[config.mk]
export PLATFORM = ihp-sg13g2
export DESIGN_NAME = game_controller
export DESIGN_NICKNAME = d
export VERILOG_FILES = /design/src/rtl/game_controller.sv
export SDC_FILE = /design/constraint.sdc
export NUM_CORES = 1
export LEC_CHECK = 0
export BUFFER_PORTS_ARGS = -buffer_cell sg13g2_buf_2
export CORE_AREA = 20 20 158 161
export DETAILED_ROUTE_END_ITERATION = 10
export DIE_AREA = 0 0 178 181
export MAX_ROUTING_LAYER = Metal4
export PLACE_DENSITY_LB_ADDON = 0.08
export SETUP_SLACK_MARGIN = 0.15
export SYNTH_ARGS = -nofsm -noshare
export SYNTH_HDL_FRONTEND = slang
export SYNTH_SLANG_ARGS = --single-unit
[constraint.sdc]
create_clock -name clk -period 1.15 [get_ports clk]
set_input_delay 0.1725 -clock clk [delete_from_list [all_inputs] [get_ports clk]]
set_output_delay 0.1725 -clock clk [all_outputs]
set_load 0.03 [all_outputs]
[src/rtl/game_controller.sv]
// Memory game round controller: shows an LFSR-derived BCD target,
// collects four user digits, then reports the result and streak.
module game_controller #(
  parameter int          SHOW_TICKS   = 8,
  parameter int          RESULT_TICKS = 8,
  parameter logic [15:0] LFSR_SEED    = 16'hACE1
) (
  input  logic        clk,
  input  logic        rst,
  input  logic        startBtn,
  input  logic        blinkTick,
  input  logic        digitValid,
  input  logic [3:0]  digitIn,
  output logic        displayPhase,
  output logic [15:0] randInt,
  output logic [15:0] userInput,
  output logic        inputReady,
  output logic        correct,
  output logic [7:0]  streak
);

  localparam int MAXT = (SHOW_TICKS > RESULT_TICKS) ?
                        SHOW_TICKS : RESULT_TICKS;
  localparam int CW   = (MAXT > 1) ? $clog2(MAXT) : 1;

  localparam logic [CW-1:0] SHOW_LAST = CW'(SHOW_TICKS - 1);
  localparam logic [CW-1:0] RES_LAST  = CW'(RESULT_TICKS - 1);

  typedef enum logic [1:0] {
    S_IDLE,
    S_SHOW,
    S_INPUT,
    S_RESULT
  } state_t;

  state_t        r_state;
  state_t        w_state_nxt;
  logic [CW-1:0] r_tick;
  logic [CW-1:0] w_tick_nxt;
  logic [1:0]    r_dcnt;
  logic [1:0]    w_dcnt_nxt;
  logic [15:0]   r_lfsr;
  logic [15:0]   w_lfsr_nxt;
  logic          w_fb;
  logic [15:0]   w_target;
  logic [15:0]   w_shift;
  logic          w_digit_ok;

  logic          r_disp;
  logic          w_disp_nxt;
  logic [15:0]   r_rand;
  logic [15:0]   w_rand_nxt;
  logic [15:0]   r_user;
  logic [15:0]   w_user_nxt;
  logic          r_ready;
  logic          w_ready_nxt;
  logic          r_correct;
  logic          w_correct_nxt;
  logic [7:0]    r_streak;
  logic [7:0]    w_streak_nxt;

  // Fold a raw nibble into a decimal digit (10..15 -> 0..5).
  function automatic logic [3:0] f_bcd(input logic [3:0] n);
    f_bcd = (n > 4'd9) ? (n - 4'd10) : n;
  endfunction

  // Fibonacci LFSR for x^16+x^14+x^13+x^11+1, shifting right.
  always_comb begin
    w_fb       = r_lfsr[0] ^ r_lfsr[2] ^ r_lfsr[3] ^ r_lfsr[5];
    w_lfsr_nxt = {w_fb, r_lfsr[15:1]};
  end

  // Candidate target and the user value after one more digit.
  always_comb begin
    w_target   = {f_bcd(r_lfsr[15:12]), f_bcd(r_lfsr[11:8]),
                  f_bcd(r_lfsr[7:4]),   f_bcd(r_lfsr[3:0])};
    w_shift    = {r_user[11:0], digitIn};
    w_digit_ok = digitValid && (digitIn <= 4'd9);
  end

  // Next-state and registered-output logic for the round FSM.
  always_comb begin
    w_state_nxt   = r_state;
    w_tick_nxt    = r_tick;
    w_dcnt_nxt    = r_dcnt;
    w_disp_nxt    = r_disp;
    w_rand_nxt    = r_rand;
    w_user_nxt    = r_user;
    w_ready_nxt   = r_ready;
    w_correct_nxt = r_correct;
    w_streak_nxt  = r_streak;
    unique case (r_state)
      S_IDLE: begin
        if (startBtn) begin
          w_state_nxt = S_SHOW;
          w_rand_nxt  = w_target;
          w_tick_nxt  = '0;
          w_disp_nxt  = 1'b1;
        end
      end
      S_SHOW: begin
        if (blinkTick) begin
          if (r_tick == SHOW_LAST) begin
            w_state_nxt = S_INPUT;
            w_disp_nxt  = 1'b0;
            w_user_nxt  = '0;
            w_dcnt_nxt  = '0;
            w_tick_nxt  = '0;
          end else begin
            w_tick_nxt = r_tick + CW'(1);
          end
        end
      end
      S_INPUT: begin
        if (w_digit_ok) begin
          w_user_nxt = w_shift;
          if (r_dcnt == 2'd3) begin
            w_state_nxt   = S_RESULT;
            w_dcnt_nxt    = '0;
            w_tick_nxt    = '0;
            w_ready_nxt   = 1'b1;
            w_correct_nxt = (w_shift == r_rand);
            if (w_shift == r_rand) begin
              w_streak_nxt = (r_streak == 8'hFF) ?
                             8'hFF : (r_streak + 8'd1);
            end else begin
              w_streak_nxt = '0;
            end
          end else begin
            w_dcnt_nxt = r_dcnt + 2'd1;
          end
        end
      end
      S_RESULT: begin
        // A restart beats a simultaneous final tick.
        if (startBtn) begin
          w_state_nxt   = S_SHOW;
          w_rand_nxt    = w_target;
          w_tick_nxt    = '0;
          w_disp_nxt    = 1'b1;
          w_ready_nxt   = 1'b0;
          w_correct_nxt = 1'b0;
          w_user_nxt    = '0;
        end else if (blinkTick) begin
          if (r_tick == RES_LAST) begin
            w_state_nxt   = S_IDLE;
            w_tick_nxt    = '0;
            w_ready_nxt   = 1'b0;
            w_correct_nxt = 1'b0;
            w_user_nxt    = '0;
          end else begin
            w_tick_nxt = r_tick + CW'(1);
          end
        end
      end
    endcase
  end

  // State, counters, LFSR and outputs; reset discards the round.
  always_ff @(posedge clk) begin
    if (rst) begin
      r_state   <= S_IDLE;
      r_tick    <= '0;
      r_dcnt    <= '0;
      r_lfsr    <= LFSR_SEED;
      r_disp    <= 1'b0;
      r_rand    <= '0;
      r_user    <= '0;
      r_ready   <= 1'b0;
      r_correct <= 1'b0;
      r_streak  <= '0;
    end else begin
      r_state   <= w_state_nxt;
      r_tick    <= w_tick_nxt;
      r_dcnt    <= w_dcnt_nxt;
      r_lfsr    <= w_lfsr_nxt;
      r_disp    <= w_disp_nxt;
      r_rand    <= w_rand_nxt;
      r_user    <= w_user_nxt;
      r_ready   <= w_ready_nxt;
      r_correct <= w_correct_nxt;
      r_streak  <= w_streak_nxt;
    end
  end

  assign displayPhase = r_disp;
  assign randInt      = r_rand;
  assign userInput    = r_user;
  assign inputReady   = r_ready;
  assign correct      = r_correct;
  assign streak       = r_streak;

endmodule

[ihp-sg13g2_excerpts/config.mk]
# From ihp-sg13g2/config.mk (excerpt)
# The design's config.mk overrides what is set with ?=.
export DONT_USE_CELLS += \
sg13g2_lgcp_1 \
sg13g2_sighold \
sg13g2_slgcp_1 \
sg13g2_dfrbp_2
export CORE_MARGIN ?= 17.5
export PLACE_DENSITY ?= 0.65
export MIN_ROUTING_LAYER    ?= Metal2
export MAX_ROUTING_LAYER    ?= Metal5
[ihp-sg13g2_excerpts/tech.lef]
# From ihp-sg13g2/lef/sg13g2_tech.lef (excerpt)
LAYER Metal2
  TYPE ROUTING ;
  DIRECTION VERTICAL ;
  PITCH 0.48 ;
  WIDTH 0.20 ;
END Metal2
LAYER Metal3
  TYPE ROUTING ;
  DIRECTION HORIZONTAL ;
  PITCH 0.42 ;
  WIDTH 0.20 ;
END Metal3
LAYER Metal4
  TYPE ROUTING ;
  DIRECTION VERTICAL ;
  PITCH 0.48 ;
  WIDTH 0.20 ;
END Metal4
LAYER Metal5
  TYPE ROUTING ;
  DIRECTION HORIZONTAL ;
  PITCH 0.42 ;
  WIDTH 0.20 ;
END Metal5
# From ihp-sg13g2/lef/sg13g2_stdcell.lef (excerpt)
SITE CoreSite
  CLASS CORE ;
  SIZE 0.48 BY 3.78 ;
END CoreSite
[ihp-sg13g2_excerpts/setRC.tcl]
# From ihp-sg13g2/setRC.tcl (excerpt)
# kohm/um and pF/um, for estimates until the routed wires are extracted.
set_layer_rc -layer Metal2 -resistance 2.53519E-03 -capacitance 1.69121E-04
set_layer_rc -layer Metal3 -resistance 1.54329E-03 -capacitance 1.82832E-04
set_layer_rc -layer Metal4 -resistance 6.31424E-04 -capacitance 1.66454E-04
set_layer_rc -layer Metal5 -resistance 6.84051E-04 -capacitance 8.57431E-05
set_wire_rc -signal -resistance 2.07259E-03 -capacitance 1.73072E-04
set_wire_rc -clock -resistance 2.48603E-03 -capacitance 1.44812E-04
[ihp-sg13g2_excerpts/cells.lib]
/* An excerpt, not the whole library; the values are those that the flow read. It holds, for a
   selection of cell families, the type with the most total area after synthesis of run 1. Some
   cells of the worst setup path after layout of run 1 are included. Delay tables are given for some
   arcs of that path, cut to the rows and columns near its slews and loads. Of an arc's conditions,
   only those that set its delay on the path are kept. The other tables are samples, cut to their
   first index points. Other cells, attributes and tables are omitted. */
/* ihp-sg13g2/lib/sg13g2_stdcell_typ_1p20V_25C.lib */
library (sg13g2_stdcell_typ_1p20V_25C) {
  delay_model : table_lookup;
  capacitive_load_unit (1,pf);
  leakage_power_unit : "1pW";
  time_unit : "1ns";
  voltage_unit : "1V";
  nom_temperature : 25;
  nom_voltage : 1.2;
  operating_conditions (sg13g2_stdcell_typ_1p20V_25C) {
    process : 1;
    temperature : 25;
    voltage : 1.2;
  }
  power_lut_template (POWER_7x7ds1) {
    variable_1 : input_transition_time;
    variable_2 : total_output_net_capacitance;
  }
  lu_table_template (TIMING_DELAY_7x7ds1) {
    variable_1 : input_net_transition;
    variable_2 : total_output_net_capacitance;
  }
  power_lut_template (passive_POWER_7x1ds1) {
    variable_1 : input_transition_time;
  }
  cell (sg13g2_a21oi_1) {
    area : 9.072;
    cell_leakage_power : 114.477;
    pin (Y) {
      direction : "output";
      function : "!((A1*A2)+B1)";
      internal_power () {
        related_pin : "B1";
        rise_power (POWER_7x7ds1) {
          index_1 ("0.0186, 0.0966, 0.174");
          index_2 ("0.001, 0.0234");
          values ( \
            "0.00220478, 0.00264468", \
            "0.00214634, 0.00240001", \
            "0.00229774, 0.00232475" \
          );
        }
      }
    }
    pin (A1) {
      direction : "input";
      capacitance : 0.00301392;
    }
    pin (A2) {
      direction : "input";
      capacitance : 0.00304949;
    }
    pin (B1) {
      direction : "input";
      capacitance : 0.00287829;
    }
  }
  cell (sg13g2_buf_2) {
    area : 9.072;
    pin (X) {
      direction : "output";
      function : "A";
      timing () {
        related_pin : "A";
        timing_sense : positive_unate;
        timing_type : combinational;
        cell_rise (TIMING_DELAY_7x7ds1) {
          index_1 ("0.0966, 0.174");
          index_2 ("0.001, 0.0468");
          values ( \
            "0.0935084, 0.164723", \
            "0.117733, 0.190429" \
          );
        }
      }
    }
    pin (A) {
      direction : "input";
      capacitance : 0.00261926;
    }
  }
  cell (sg13g2_dfrbpq_1) {
    area : 48.9888;
    cell_leakage_power : 510.516;
    pin (Q) {
      direction : "output";
      function : "IQ";
    }
    pin (CLK) {
      direction : "input";
      capacitance : 0.00276968;
      internal_power () {
        rise_power (passive_POWER_7x1ds1) {
          index_1 ("0.0186, 0.0966, 0.174");
          values ( \
            "0.0110468, 0.0106605, 0.0106869" \
          );
        }
      }
    }
    pin (D) {
      direction : "input";
      capacitance : 0.00141962;
    }
    pin (RESET_B) {
      direction : "input";
      capacitance : 0.00508666;
    }
    ff (IQ,IQN) {
      clear : "RESET_B'";
      clocked_on : "CLK";
      next_state : "D";
    }
  }
  cell (sg13g2_dfrbpq_2) {
    area : 50.8032;
    pin (Q) {
      direction : "output";
      function : "IQ";
      timing () {
        related_pin : "CLK";
        timing_sense : non_unate;
        timing_type : rising_edge;
        cell_rise (TIMING_DELAY_7x7ds1) {
          index_1 ("0.0186, 0.0966, 0.174");
          index_2 ("0.001, 0.0468, 0.078");
          values ( \
            "0.167479, 0.239245, 0.282804", \
            "0.205028, 0.276785, 0.320311", \
            "0.230715, 0.302456, 0.345941" \
          );
        }
      }
    }
    pin (CLK) {
      direction : "input";
      capacitance : 0.00277906;
    }
    pin (D) {
      direction : "input";
      capacitance : 0.00142328;
    }
    pin (RESET_B) {
      direction : "input";
      capacitance : 0.00513072;
    }
    ff (IQ,IQN) {
      clear : "RESET_B'";
      clocked_on : "CLK";
      next_state : "D";
    }
  }
  cell (sg13g2_nand3b_1) {
    area : 12.7008;
    pin (Y) {
      direction : "output";
      function : "!(!A_N*B*C)";
      timing () {
        related_pin : "B";
        timing_sense : negative_unate;
        timing_type : combinational;
        cell_fall (TIMING_DELAY_7x7ds1) {
          index_1 ("0.0186, 0.0966, 0.174");
          index_2 ("0.001, 0.0234, 0.039");
          values ( \
            "0.0562315, 0.19242, 0.285745", \
            "0.0810279, 0.225939, 0.319727", \
            "0.0980159, 0.25704, 0.352557" \
          );
        }
      }
    }
    pin (A_N) {
      direction : "input";
      capacitance : 0.00222256;
    }
    pin (B) {
      direction : "input";
      capacitance : 0.00297309;
    }
    pin (C) {
      direction : "input";
      capacitance : 0.00298984;
    }
  }
  cell (sg13g2_nor2_1) {
    area : 7.2576;
    cell_leakage_power : 82.9235;
    pin (Y) {
      direction : "output";
      function : "!(A+B)";
    }
    pin (A) {
      direction : "input";
      capacitance : 0.00304068;
    }
    pin (B) {
      direction : "input";
      capacitance : 0.00291906;
    }
  }
  cell (sg13g2_nor4_2) {
    area : 21.7728;
    pin (Y) {
      direction : "output";
      function : "!(A+B+C+D)";
      timing () {
        related_pin : "B";
        timing_sense : negative_unate;
        timing_type : combinational;
        cell_rise (TIMING_DELAY_7x7ds1) {
          index_1 ("0.0966, 0.174");
          index_2 ("0.001, 0.0468");
          values ( \
            "0.131772, 0.407908", \
            "0.148284, 0.429142" \
          );
        }
      }
    }
    pin (A) {
      direction : "input";
      capacitance : 0.00575888;
    }
    pin (B) {
      direction : "input";
      capacitance : 0.00571716;
    }
    pin (C) {
      direction : "input";
      capacitance : 0.00567206;
    }
    pin (D) {
      direction : "input";
      capacitance : 0.00553397;
    }
  }
  cell (sg13g2_o21ai_1) {
    area : 9.072;
    pin (Y) {
      direction : "output";
      function : "!((A1+A2)*B1)";
      timing () {
        related_pin : "A2";
        timing_sense : negative_unate;
        timing_type : combinational;
        cell_rise (TIMING_DELAY_7x7ds1) {
          index_1 ("0.0186, 0.0966");
          index_2 ("0.001, 0.0234");
          values ( \
            "0.0584838, 0.216364", \
            "0.0878974, 0.251992" \
          );
        }
      }
    }
    pin (A1) {
      direction : "input";
      capacitance : 0.00337155;
    }
    pin (A2) {
      direction : "input";
      capacitance : 0.0033406;
    }
    pin (B1) {
      direction : "input";
      capacitance : 0.00320963;
    }
  }
  cell (sg13g2_xnor2_1) {
    area : 14.5152;
    cell_leakage_power : 194.767;
    pin (Y) {
      direction : "output";
      function : "!(A^B)";
      timing () {
        related_pin : "A";
        timing_sense : positive_unate;
        timing_type : combinational;
        when : "B";
        cell_rise (TIMING_DELAY_7x7ds1) {
          index_1 ("0.0186, 0.0966, 0.174");
          index_2 ("0.001, 0.0234");
          values ( \
            "0.0729248, 0.140903", \
            "0.10391, 0.172873", \
            "0.125105, 0.195179" \
          );
        }
      }
    }
    pin (A) {
      direction : "input";
      capacitance : 0.00562179;
    }
    pin (B) {
      direction : "input";
      capacitance : 0.00508831;
    }
  }
}
# After elaboration in Yosys (flattened, before gate mapping)
# Cells that the tools add are included.
[word_totals]
regBits = 66
word_cells = 96
[op_classes]
add_sub_neg = 7
n_lt_le_gt_ge = 5
n_eq_ne = 15
muxes = 41
bitwise_logic = 3
reduce_logical = 15
[op_table]
columns = ["operator", "n"]
rows = [
  ["16-bit two-way mux", 4],
  ["16-bit case mux with 3 select lines", 1],
  ["2-bit two-way mux", 10],
  ["3-bit two-way mux", 6],
  ["16-bit equality test", 1],
  ["4-bit > comparator (second input constant)", 4],
  ["4-bit two-way mux", 4],
  ["8-bit two-way mux", 2],
  ["4-bit subtractor (second input constant)", 4],
  ["3-bit case mux with 4 select lines", 1],
  ["2-bit inequality test (second input constant)", 5],
  ["8-bit by 1-bit adder with 8-bit output (second input constant)", 1],
  ["8-bit equality test (second input constant)", 1],
  ["1-bit two-way mux", 8],
  ["2-bit case mux with 4 select lines", 1],
  ["4-bit AND reduction", 2],
  ["7-bit AND reduction", 1],
  ["2-bit equality test (second input constant)", 3],
  ["3-bit inequality test (second input constant)", 2],
  ["1-bit case mux with 2 select lines", 3],
  ["3-bit AND reduction", 2],
  ["2-bit nonzero test", 3],
  ["5-bit AND reduction", 1],
  ["4-bit less-or-equal comparator (second input constant)", 1],
  ["other kinds (12)", 15],
]

# Longest topological paths before layout
# Gate-level depths: netlist of run 1.
[logic_depth]
word_depth = 5
mapped_depth = 7
depth_no_buf = 5

# Worst setup path before layout of run 1
# Ideal clock, no wire load.
[synth_path]
path_kind = "reg2reg"
from = "register r_user[8], in the netlist userInput[8]"
to = "register r_streak[1], in the netlist streak[1]"
t_arrival_ns = 1.157
t_required_ns = 1.022
slack_ns = -0.136
path_stages_with_launch = 7
path_buffers = 1
cell_sequence = "dfrbpq_1 > xnor2_1 > nand4_1 > nor4_2 > nand3b_1 > buf_4 > o21ai_1"
[synth_between]
elab_chain_len = 2
[synth_rtl]
columns = ["item", "line_no", "rtl"]
rows = [
  ["start: declaration", "53", "logic [15:0] r_user;"],
  ["start signal: assignment", "179", "r_user <= w_user_nxt;"],
  ["16-bit equality test", "123", "if (w_shift == r_rand) begin"],
  ["8-bit two-way mux", "123", ""],
  ["end signal: assignment", "182", "r_streak <= w_streak_nxt;"],
  ["end: declaration", "59", "logic [7:0] r_streak;"],
]
# No other way between the ends.
# A chain may end at the register's enable or synchronous reset.

# Worst setup path in the final report of run 1
[layout_path]
from = "register r_user[4], in the netlist userInput[4]"
to = "register r_streak[5], in the netlist streak[5]"
# Same word-level chain as after synthesis.

# Use of the excerpt's cells after synthesis of run 1
[synth_cell_usage]
columns = ["lib_cell", "n", "area_um2"]
rows = [
  ["dfrbpq_1", 66, 3233.3],
  ["a21oi_1", 35, 317.5],
  ["nor2_1", 35, 254.0],
  ["xnor2_1", 17, 246.8],
  ["o21ai_1", 11, 99.8],
  ["nand3b_1", 7, 88.9],
  ["nor4_2", 1, 21.8],
  ["buf_2", 1, 9.1],
  ["other types (18)", 147, 1332.6],
  ["all cells", 320, 5603.7],
]

# Slew, load and delay along the final worst setup path of run 1
# With extracted wires. A load is pins plus wire; the timer also models wire resistance, so a delay can differ from the table's value at that load.
[layout_path_start]
path_kind = "reg2reg"
launch_clk_at_ns = 0.3261
[layout_path_arcs]
columns = ["lib_cell", "pins", "edge_in_out", "wire_delay_in_ns", "input_transition_ns", "load_pF", "arc_delay_ns", "t_out_ns"]
rows = [
  ["dfrbpq_2", "CLK -> Q", "rise -> rise", 0.0000, 0.0324, 0.0296, 0.2187, 0.5449],
  ["xnor2_1", "A -> Y", "rise -> rise", 0.0005, 0.0712, 0.0037, 0.1019, 0.6474],
  ["nand4_1", "A -> Y", "rise -> fall", 0.0000, 0.0635, 0.0072, 0.1225, 0.7699],
  ["nor4_2", "B -> Y", "fall -> rise", 0.0000, 0.1157, 0.0105, 0.1932, 0.9631],
  ["buf_2", "A -> X", "rise -> rise", 0.0002, 0.1543, 0.0097, 0.1252, 1.0886],
  ["nand3b_1", "B -> Y", "rise -> fall", 0.0001, 0.0364, 0.0043, 0.0822, 1.1709],
  ["buf_4", "A -> X", "fall -> fall", 0.0000, 0.0634, 0.0327, 0.1058, 1.2767],
  ["o21ai_1", "A2 -> Y", "fall -> rise", 0.0007, 0.0394, 0.0028, 0.0793, 1.3568],
]
[layout_capture]
t_arrival_ns = 1.3568
t_required_ns = 1.3512
slack_ns = -0.0056

==> reports/metrics.csv, run 1 <==
stage,metric,value,unit
sta,period_share,1.005,
sta,final-hold-violation-count,0,
worst_setup_path,critPathMaxStageDelay,0.22,ns
final_layout,num-fill-cells,1214,
global_routing,grt_use_total,0.06949,
worst_setup_path,worst-setup-path-type,register to register,
yosys,netlist_area,0.005605,mm2
final_layout,regArea,0.003299,mm2
floorplanning,floorplan.die.width,178,um
power_and_ir_drop,power_per_cell_area,698.3,mW/mm2
global_routing,initial_antenna_violation_count,0,
yosys,yosysSeqAreaShare,0.5770,
floorplanning,ioPinCount,52,
routing,drt_pass1_iterations,4,
routing,routed_wl,11790,um
sta,achievable_freq,865.4,MHz
yosys,ys_types,26,
power_and_ir_drop,p_leak,727.3,nW
worst_setup_path,critPathLaunchType,register,
outcome,run_status,finished with violations,
global_routing,grt_pass1_wl,18080,um
final_layout,drive_above_1_share,0.2481,
job,maxCapViolations,0,
sta,worst_hold_slack,0.03163,ns
hold_path,path_type_of_the_worst_min_delay_path,input port to register,
sta,grt_setup_unrepaired,true,
sta,slew_viol_final,0,
final_layout,count_of_placed_standard_cells_in_the_final_layout_fillers_left_out,524,
sta,timing.clock.skew,0.003056,ns
clocking,cts_root_buf,sg13g2_buf_4,
final_layout,nets,520,
routing,initialDrtViolationCount,88,
floorplanning,fp.dieH,181,um
outcome,failed_checks,"fanout limit, setup timing",
placed_design,placement.setup.worst_slack,-0.08202,ns
clocking,cts_tree,built,
sta,final_critical_path_setup_slack,-0.005549,ns
clocking,cts.clk_slew.worst_paths,0.03,ns
floorplanning,rows,36,
worst_setup_path,worstSetupEndpointType,register,
floorplanning,tapCellCount,0,
sta,finalSetupTns,-0.01020,ns
routing,detail_route.wl_per_cell,22.49,um
placed_design,buffer_ports.inserted,51,
worst_setup_path,critPathMaxFanout,6,
hold_path,worst_hold_path.num_cells,2,
floorplanning,coreArea,0.01875,mm2
yosys,syn-instance-count,320,
routing,dr_total_vias,2644,
floorplanning,initial_core_util,0.2990,
sta,slew-limit-headroom,0.9004,
routing,routed_via_density,5.046,
routing,detail_route.drc_violations,0,
worst_setup_path,crit_chain,"xnor2_1, nand4_1, nor4_2, buf_2, nand3b_1, buf_4, o21ai_1",
placed_design,placedInstanceArea,0.006958,mm2
worst_setup_path,worst-endpoint-required,1.35,ns
sta,drv_fanout,1,
power_and_ir_drop,vdd_ir_drop_max,11350,uV
sta,finalWorstPathRequiredPeriod,1.156,ns
global_routing,grt.overflow.total,0,
floorplanning,die-area,0.03222,mm2
sta,setup_viol,3,
placed_design,hpwl,9054,um
yosys,yosysWarningCount,1,
worst_setup_path,worst_path_max_delay_cell,sg13g2_dfrbpq_2,
clocking,clockBufferDepth,2,
yosys,syn_area_per_cell,17.51,um2
sta,worstMarginPinSlew,0.2497,ns
global_routing,grt_pass1_vias,2859,
clocking,clock_sinks,66,
clocking,ctsHtreeMaxLevel,4,
yosys,yosys_register_bits,66,
final_layout,multi_input_comb_area,0.002186,mm2
routing,postRouteAntennaNets,0,
worst_setup_path,worst_r2r_path_depth,7,
final_layout,p_r_area_growth_vs_syn,35.80,%
clocking,insertion_delay,0.33,ns
final_layout,fin_area,0.007611,mm2
placed_design,gp_routability_congestion,0.5984,
yosys,synth-main-ff-cell,sg13g2_dfrbpq_1,
global_routing,grt_start_max_net_pins,17,
placed_design,place.detailed.instances,478,
worst_setup_path,worstPathArrival,1.36,ns
clocking,tritoncts.num_buffers,17,
final_layout,insertedDiodeCount,0,
## kinds of logic (layout without fill, tap and decap cells)
| group | count (synthesis) | after routing | share of synthesized area |
|---|---|---|---|
| buffers and inverters | 30 | 169 | 0.03626 |
| XOR/XNOR | 19 | 19 | 0.04922 |
| other | 1 | 66 | 0.001295 |
| AO/OA/AOI/OAI | 73 | 73 | 0.1277 |
| flip-flops | 66 | 66 | 0.5770 |
| AND/OR/NAND/NOR | 131 | 131 | 0.2085 |
## sequential cells by signal (all words and copies together) (netlist names)
| name | cells |
|---|---|
| r_lfsr | 16 |
| randInt | 16 |
| userInput | 16 |
| streak | 8 |
| r_tick | 3 |
| r_dcnt | 2 |
| r_state | 2 |
| correct | 1 |
| displayPhase | 1 |
| inputReady | 1 |
## layer usage
metal / track usage / routed length, um / share of wire
Metal2: 0.1175 / 6173 / 0.52
Metal3: 0.08648 / 5560 / 0.47
Metal4: 0 / 51 / 0.0043
Metal5: - / 0 / 0
## cell usage in the layout (no fill, tap or decap), types with 11 or more instances in the layout
cell,netlist,final
sg13g2_a21oi_1,35,33
sg13g2_a22oi_1,25,25
sg13g2_buf_1,15,58
sg13g2_buf_2,1,59
sg13g2_buf_8,0,20
sg13g2_dfrbpq_1,66,30
sg13g2_dfrbpq_2,0,36
sg13g2_inv_1,13,27
sg13g2_nand2_1,20,19
sg13g2_nand2b_1,17,17
sg13g2_nor2_1,35,33
sg13g2_nor2b_1,14,13
sg13g2_o21ai_1,11,11
sg13g2_tiehi,1,66
sg13g2_xnor2_1,17,17
## cells in the mapped netlist (2+ instances only)
cell type / number / share of area
sg13g2_or2_1: 8 / 0.013
sg13g2_nand3b_1: 7 / 0.016
sg13g2_buf_1: 15 / 0.019
sg13g2_nor2b_1: 14 / 0.023
sg13g2_o21ai_1: 11 / 0.018
sg13g2_a22oi_1: 25 / 0.048
sg13g2_xor2_1: 2 / 0.0052
sg13g2_nand2b_1: 17 / 0.028
sg13g2_inv_1: 13 / 0.013
sg13g2_nand4_1: 6 / 0.012
sg13g2_xnor2_1: 17 / 0.044
sg13g2_nor3_1: 8 / 0.013
sg13g2_a21oi_1: 35 / 0.057
sg13g2_dfrbpq_1: 66 / 0.58
sg13g2_nor2_1: 35 / 0.045
sg13g2_nand2_1: 20 / 0.026
sg13g2_and3_1: 7 / 0.016
sg13g2_nand3_1: 4 / 0.0065
sg13g2_and2_1: 3 / 0.0049
## power breakdown
| part | switching, W | internal, W |
|---|---|---|
| logic | 0.000182 | 0.000127 |
| registers | 0.0000346 | 0.00318 |
| clock network | 0.000696 | 0.00109 |
## layout make-up
type | instances | area share
tie | 66 | 0.06293
sequential | 66 | 0.4334
timing repair buffer | 124 | 0.1447
inverter | 13 | 0.009297
clock buffer | 18 | 0.05244
clock inverter | 14 | 0.01001
multi-input combinational | 223 | 0.2872
## what timing repair did
| item | CTS | global route |
|---|---|---|
| hold buffers | 0 | 0 |
| gates resized for setup | 8 | 17 |
| endpoints found under the setup margin | 31 | 36 |
| pin swaps | 5 | 7 |
| setup buffers | 2 | 12 |
## metrics by stage
step                      power [W]  utilization
after floorplan            0.003426            -
after global placement     0.003545       0.3712
after detailed placement   0.003546       0.3712
after CTS                  0.005357       0.3986
after global routing       0.005530       0.4060
final                      0.005315       0.4060
## worst max-delay path: cells and delay by family (launching register included)
family,cells,cell delay [ns]
buf+inv,2,0.24
flops,1,0.22
compound gates,1,0.08
xor+xnor,1,0.10
simple gates,3,0.39
## path summary, 6_finish.rpt
kind,start,end,slack (ns)
max,userInput[4]$_SDFFE_PP0P_,streak[5]$_SDFFE_PP0P_,-0.006
min,rst,randInt[0]$_SDFFE_PP0P_,0.03
max reg2reg,userInput[4]$_SDFFE_PP0P_,streak[5]$_SDFFE_PP0P_,-0.006
min reg2reg,r_lfsr[13]$_SDFF_PP1_,r_lfsr[12]$_SDFF_PP0_,0.28
No activity file was read; power rests on OpenSTA's default activity.
==> run 2, diff against run 1 <==
Settings changed: ABC_AREA from default to 1, CORE_AREA 20 20 158 161 to 20 20 160 163, DIE_AREA 0 0 178 181 to 0 0 180 183.
==> reports/metrics.csv, run 2 <==
stage,metric,value,unit
outcome,run_status,finished with violations,
outcome,failed_checks,fanout limit,
clocking,tritoncts.num_buffers,17,
routing,routed_via_density,4.874,
power_and_ir_drop,vdd_ir_drop_max,7393,uV
worst_setup_path,r2r-start,randInt[8]$_SDFFE_PP0P_,
sta,achievable_freq,1013,MHz
yosys,post-synth-top-area-fraction,0.5615,
placed_design,placedInstanceArea,0.006995,mm2
worst_setup_path,worst-endpoint-required,1.32,ns
placed_design,gp_routability_congestion,0.6374,
yosys,netlist_top_cells_count,"76 x sg13g2_nand2_1, 66 x sg13g2_dfrbpq_1, 44 x sg13g2_a21oi_1",
power_and_ir_drop,p_leak,758.1,nW
floorplanning,floorplan.die.width,180,um
yosys,syn_area_per_cell,16.00,um2
final_layout,drive_above_1_share,0.2316,
worst_setup_path,critPathMaxFanout,8,
global_routing,initial_antenna_violation_count,0,
worst_setup_path,crit_chain,"xnor2_1, nand2_1, nor2_1, nand2_1, nor2_2, buf_8, nand3_1, a21oi_1",
floorplanning,tapCellCount,0,
routing,initialDrtViolationCount,99,
routing,postRouteAntennaNets,0,
floorplanning,ioPinCount,52,
final_layout,insertedDiodeCount,0,
final_layout,fin_area,0.008050,mm2
clocking,ctsHtreeMaxLevel,4,
sta,slew_viol_final,0,
placed_design,hpwl,9370,um
yosys,yosysSeqAreaShare,0.5615,
sta,timing.clock.skew,0.008651,ns
worst_setup_path,critPathMaxStageDelay,0.21,ns
floorplanning,die-area,0.03294,mm2
clocking,clockBufferDepth,2,
yosys,synth.area.top_cells,"sg13g2_dfrbpq_1 56%, sg13g2_nand2_1 9.6%, sg13g2_a21oi_1 6.9%",
worst_setup_path,worst-setup-path-type,register to register,
sta,drv_fanout,1,
yosys,syn-instance-count,360,
clocking,cts.clk_slew.worst_paths,0.03,ns
final_layout,num-fill-cells,1243,
power_and_ir_drop,p_total,0.006709,W
clocking,cts_root_buf,sg13g2_buf_8,
worst_setup_path,worstPathArrival,1.15,ns
global_routing,grt_start_max_net_pins,17,
sta,final-hold-violation-count,0,
routing,detail_route.wl_per_cell,21.55,um
worst_setup_path,worstSetupEndpointType,register,
sta,worstMarginPinSlew,0.2157,ns
clocking,clock_sinks,66,
worst_setup_path,critPathLaunchType,register,
clocking,cts_tree,built,
global_routing,grt_pass1_vias,2923,
sta,setup_viol,0,
yosys,synth-main-ff-cell,sg13g2_dfrbpq_1,
worst_setup_path,worst_r2r_path_depth,8,
placed_design,buffer_ports.inserted,51,
sta,grt_setup_unrepaired,true,
yosys,synth_top_cell_by_area,sg13g2_dfrbpq_1,
final_layout,final_common_cell,sg13g2_nand2_1,
worst_setup_path,worst_path_max_delay_cell,sg13g2_dfrbpq_1,
floorplanning,fp.dieH,183,um
yosys,yosys.cell_count.top_type,sg13g2_nand2_1,
hold_path,path_type_of_the_worst_min_delay_path,input port to register,
final_layout,p_r_area_growth_vs_syn,39.79,%
routing,drt_pass1_iterations,4,
routing,routed_wl,12010,um
global_routing,grt_pass1_wl,18830,um
routing,dr_total_vias,2715,
hold_path,worst_hold_path.num_cells,2,
yosys,yosys_register_bits,66,
job,maxCapViolations,0,
worst_setup_path,worstReg2RegEnd,streak[1]$_SDFFE_PP0P_,
hold_path,worstHoldStart,rst,
final_layout,layout.cells.most_common_list,"70 x sg13g2_nand2_1, 66 x sg13g2_tiehi, 59 x sg13g2_buf_2",
floorplanning,coreArea,0.01954,mm2
yosys,netlist_area,0.005759,mm2
routing,wl_metal4,30,um
clocking,cts_hold_buf,0,
routing,detail_route.wirelength.metal2,6406,um
power_and_ir_drop,power_per_cell_area,833.3,mW/mm2
global_routing,grt_use_total,0.07177,
hold_path,whs_endpoint,r_lfsr[8]$_SDFF_PP0_,
routing,metal3_wire_length,5569,um
final_layout,nets,554,
sta,finalWorstPathRequiredPeriod,0.9874,ns
worst_setup_path,critical_path.most_common_cell,sg13g2_nand2_1,
worst_setup_path,worst-r2r-setup-slack,0.16,ns
floorplanning,rows,37,
yosys,yosysWarningCount,1,
yosys,ys_types,26,
sta,slew-limit-headroom,0.9140,
sta,finalSetupTns,0,ns
clocking,insertion_delay,0.29,ns
routing,detail_route.drc_violations,0,
sta,period_share,0.8586,
global_routing,grt.overflow.total,0,
floorplanning,initial_core_util,0.2948,
## run 2: cell types whose count changed after synthesis, moves of 4 or more
cell / previous run / this run
sg13g2_buf_1: 15 / 7
sg13g2_nor2_2: 0 / 4
sg13g2_nand4_1: 6 / 2
sg13g2_nor2b_1: 14 / 6
sg13g2_and3_1: 7 / 0
sg13g2_nand3b_1: 7 / 1
sg13g2_a21oi_1: 35 / 44
sg13g2_nand3_1: 4 / 10
sg13g2_a22oi_1: 25 / 5
sg13g2_or2_1: 8 / 0
sg13g2_nand2_1: 20 / 76
sg13g2_inv_1: 13 / 30
sg13g2_o21ai_1: 11 / 24
sg13g2_nand2b_1: 17 / 11
## run 2: repair_timing
item | in CTS | in global routing
resized for setup | 20 | 21
setup buffers | 7 | 8
setup endpoints to repair | 46 | 49
cloned | 0 | 0
pin swaps | 9 | 17
## run 2: per-layer routing
metal,up-vias,share of wire,global-route usage
Metal1,1541,-,-
Metal4,0,0.0025,0
Metal2,1166,0.53,0.1229
Metal5,-,0,-
Metal3,8,0.46,0.08727
## run 2: stage by stage
step	cells	hold slack (ns)	util	worst slack [ns]
after floorplan	425	0.2378	-	0.1338
after global placement	511	0.2700	0.3580	0.009220
after detailed placement	511	0.2697	0.3580	0.01306
after CTS	549	0.01934	0.4052	0.1448
after global routing	557	0.02801	0.4121	0.06832
final	557	0.03520	0.4121	0.1626
## run 2: layout make-up
class                   count  area [um2]  share of cell area
flip-flops and latches     66        3266              0.4057
multi-input cells         248        2268              0.2817
repair buffers            113        1014              0.1260
clock buffers              17       749.3             0.09308
tie cells                  66       479.0             0.05950
inverters                  33       197.8             0.02457
clock inverters            14       76.20            0.009466
## run 2: critical path: cells and delay by family, from the launching register on
kind / cells / cell delay, ns
compound gates: 1 / 0.07
xor+xnor: 1 / 0.10
buf+inv: 1 / 0.10
flops: 1 / 0.21
simple gates: 5 / 0.39
## run 2: worst max-delay path by stage
stage | start | end | slack, ns | depth (start not counted)
after global placement | digitIn[2] | r_state[1]$_SDFFE_PP0P_ | 0.009 | 10
final | randInt[8]$_SDFFE_PP0P_ | streak[1]$_SDFFE_PP0P_ | 0.16 | 8
after detailed placement | digitIn[1] | r_state[1]$_SDFFE_PP0P_ | 0.01 | 10
after floorplan | streak[0]$_SDFFE_PP0P_ | streak[4]$_SDFFE_PP0P_ | 0.13 | 6
after CTS | randInt[12]$_SDFFE_PP0P_ | streak[6]$_SDFFE_PP0P_ | 0.14 | 8
after global routing | userInput[6]$_SDFFE_PP0P_ | streak[1]$_SDFFE_PP0P_ | 0.07 | 8
## run 2: power breakdown
part | switching (W) | internal, W
Combinational | 0.000272 | 0.000176
Clock | 0.000875 | 0.00211
Sequential | 0.0000493 | 0.00322
## run 2: cell families after synthesis
group                  count (synthesis)  synth area share
AND/OR/NAND/NOR                      154            0.2136
AO/OA/AOI/OAI                         73            0.1165
flip-flops                            66            0.5615
buffers and inverters                 45           0.05419
XOR/XNOR                              21           0.05293
other                                  1          0.001260
==> run 3, diff against run 2 <==
Settings changed: CORE_AREA 20 20 160 163 to 20 20 126 208, DIE_AREA 0 0 180 183 to 0 0 146 228.
==> reports/metrics.csv, run 3 (synthesis gave the netlist of run 2 again) <==
stage,metric,value,unit
worst_setup_path,cp_num_cells,8,
worst_setup_path,critical_path.most_common_cell,sg13g2_nand2_1,
worst_setup_path,worstPathArrival,1.20,ns
placed_design,hpwl,9600,um
sta,worstMarginPinSlew,0.1902,ns
routing,detail_route.wl_per_cell,21.64,um
worst_setup_path,critPathMaxFanout,7,
sta,finalSetupTns,0,ns
floorplanning,fp.dieH,228,um
power_and_ir_drop,power_per_cell_area,824.0,mW/mm2
worst_setup_path,worst-endpoint-required,1.32,ns
sta,drv_fanout,1,
clocking,cts.clk_slew.worst_paths,0.03,ns
worst_setup_path,timing.critical_path.buf_inv,1,
final_layout,final_common_cell,sg13g2_nand2_1,
hold_path,worst_hold_path.num_cells,2,
worst_setup_path,worst_path_max_delay_cell,sg13g2_dfrbpq_1,
clocking,tritoncts.num_buffers,17,
sta,grt_setup_unrepaired,true,
global_routing,grt_busiest_layer,Metal2,
job,maxCapViolations,0,
power_and_ir_drop,power.share.switching,0.1790,
sta,slew_viol_final,0,
power_and_ir_drop,share_clk_of_total_power,0.444,
sta,finalWorstPathRequiredPeriod,1.039,ns
final_layout,nets,561,
placed_design,buffer_ports.inserted,51,
hold_path,path_type_of_the_worst_min_delay_path,input port to register,
routing,dr_total_vias,2693,
floorplanning,die-area,0.03329,mm2
sta,final_critical_path_setup_slack,0.1114,ns
worst_setup_path,worst-r2r-setup-slack,0.11,ns
placed_design,placement.setup.worst_slack,-0.02196,ns
routing,drt_pass1_iterations,4,
worst_setup_path,critPathTopFamily,simple AND/OR/NAND/NOR gates,
power_and_ir_drop,pwr-share-comb,0.070,
clocking,clock_sinks,66,
power_and_ir_drop,seq_power_share,0.486,
sta,slew-limit-headroom,0.9241,
global_routing,gr-usage-metal4,0,
sta,timing.clock.skew,0.01446,ns
floorplanning,rows,49,
routing,routed_wl,12200,um
routing,postRouteAntennaNets,0,
outcome,run_status,finished with violations,
global_routing,global_route.usage.metal3,0.07760,
worst_setup_path,worst-setup-path-type,register to register,
sta,achievable_freq,962.9,MHz
floorplanning,tapCellCount,0,
global_routing,grt_use_total,0.07440,
floorplanning,coreArea,0.01956,mm2
global_routing,grt_pass1_vias,2854,
global_routing,grt.overflow.total,0,
clocking,insertion_delay,0.30,ns
global_routing,initial_antenna_violation_count,0,
final_layout,drive_above_1_share,0.2234,
routing,routed_via_density,4.775,
final_layout,insertedDiodeCount,0,
floorplanning,floorplan.die.width,146,um
final_layout,num-fill-cells,1254,
worst_setup_path,critPathMaxStageDelay,0.19,ns
worst_setup_path,worstSetupEndpointType,register,
power_and_ir_drop,internal_power_summed_over_all_cells,0.005524,W
final_layout,layout.cells.most_common_list,"70 x sg13g2_nand2_1, 66 x sg13g2_tiehi, 53 x sg13g2_dfrbpq_1, 53 x sg13g2_buf_2, 53 x sg13g2_buf_1",
global_routing,grt.metal2_usage,0.1445,
power_and_ir_drop,p_leak,753.5,nW
sta,period_share,0.9031,
clocking,clockBufferDepth,2,
floorplanning,initial_core_util,0.2944,
placed_design,gp_routability_congestion,0.6194,
sta,setup_viol,0,
routing,detail_route.drc_violations,0,
outcome,failed_checks,fanout limit,
worst_setup_path,critPathLaunchType,register,
power_and_ir_drop,vdd_ir_drop_max,9698,uV
clocking,cts_tree,built,
worst_setup_path,worst_r2r_path_depth,8,
final_layout,p_r_area_growth_vs_syn,41.81,%
routing,initialDrtViolationCount,98,
floorplanning,ioPinCount,52,
clocking,ctsHtreeMaxLevel,4,
clocking,cts_root_buf,sg13g2_buf_8,
worst_setup_path,crit_chain,"xnor2_1, nand2_1, nor2_1, nand2_1, nor2_2, buf_8, nand3_1, a21oi_1",
global_routing,grt_start_max_net_pins,17,
global_routing,grt_pass1_wl,19050,um
sta,final-hold-violation-count,0,
power_and_ir_drop,p_switching,0.001205,W
run 3: power by group through the flow:
| stage | logic, W | registers, W | clock network (W) |
|---|---|---|---|
| CTS | 0.000440 | 0.00327 | 0.00306 |
| finish | 0.000473 | 0.00327 | 0.00299 |
| detailed placement | 0.000432 | 0.00329 | 0 |
| global placement | 0.000431 | 0.00329 | 0 |
| floorplan | 0.000210 | 0.00333 | 0 |
| global route | 0.000532 | 0.00328 | 0.00317 |
run 3: routing by layer:
metal | part of all wire | wire length [um]
Metal5 | 0 | 0
Metal4 | 0.00057 | 7
Metal3 | 0.41 | 4975
Metal2 | 0.59 | 7221
run 3: final cells by class:
cell class | instances | area, um2 | share of cell area
clock buffer | 17 | 749.3 | 0.09176
clock inverter | 14 | 76.20 | 0.009331
inverter | 33 | 190.5 | 0.02333
multi-input combinational | 248 | 2273 | 0.2784
sequential | 66 | 3257 | 0.3988
tie | 66 | 479.0 | 0.05865
timing repair buffer | 120 | 1141 | 0.1397
run 3: timing repair:
item                       in CTS  in global routing
pin swaps                       8                 13
gates resized for setup         8                 31
hold buffers                    0                  0
setup endpoints to repair      13                 43
setup buffers                   3                 15
run 3: final timing paths:
path,from,to
max,userInput[9]$_SDFFE_PP0P_,streak[4]$_SDFFE_PP0P_
min,rst,r_lfsr[9]$_SDFF_PP0_
min reg2reg,r_lfsr[15]$_SDFF_PP1_,r_lfsr[14]$_SDFF_PP0_
max reg2reg,userInput[9]$_SDFFE_PP0P_,streak[4]$_SDFFE_PP0P_
run 3: worst reg2reg max path, delay by kind of cell, from the launching register on:
family	cells	stage delay (ns)
buffers and inverters	1	0.10
flip-flops	1	0.19
AND/OR/NAND/NOR	5	0.37
AO/OA/AOI/OAI	1	0.08
XOR/XNOR	1	0.16
run 3: metrics by stage:
step | util | cells | power [W] | hold WS [ns] | area, um2
2_1_floorplan | - | 425 | 0.003542 | 0.2378 | 6238
3_3_place_gp | 0.3598 | 515 | 0.003723 | 0.2779 | 7038
3_5_place_dp | 0.3598 | 515 | 0.003726 | 0.2790 | 7038
4_1_cts | 0.4051 | 549 | 0.006770 | 0.04616 | 7923
5_1_grt | 0.4175 | 564 | 0.006986 | 0.01684 | 8167
6_report | 0.4175 | 564 | 0.006729 | 0.05818 | 8167
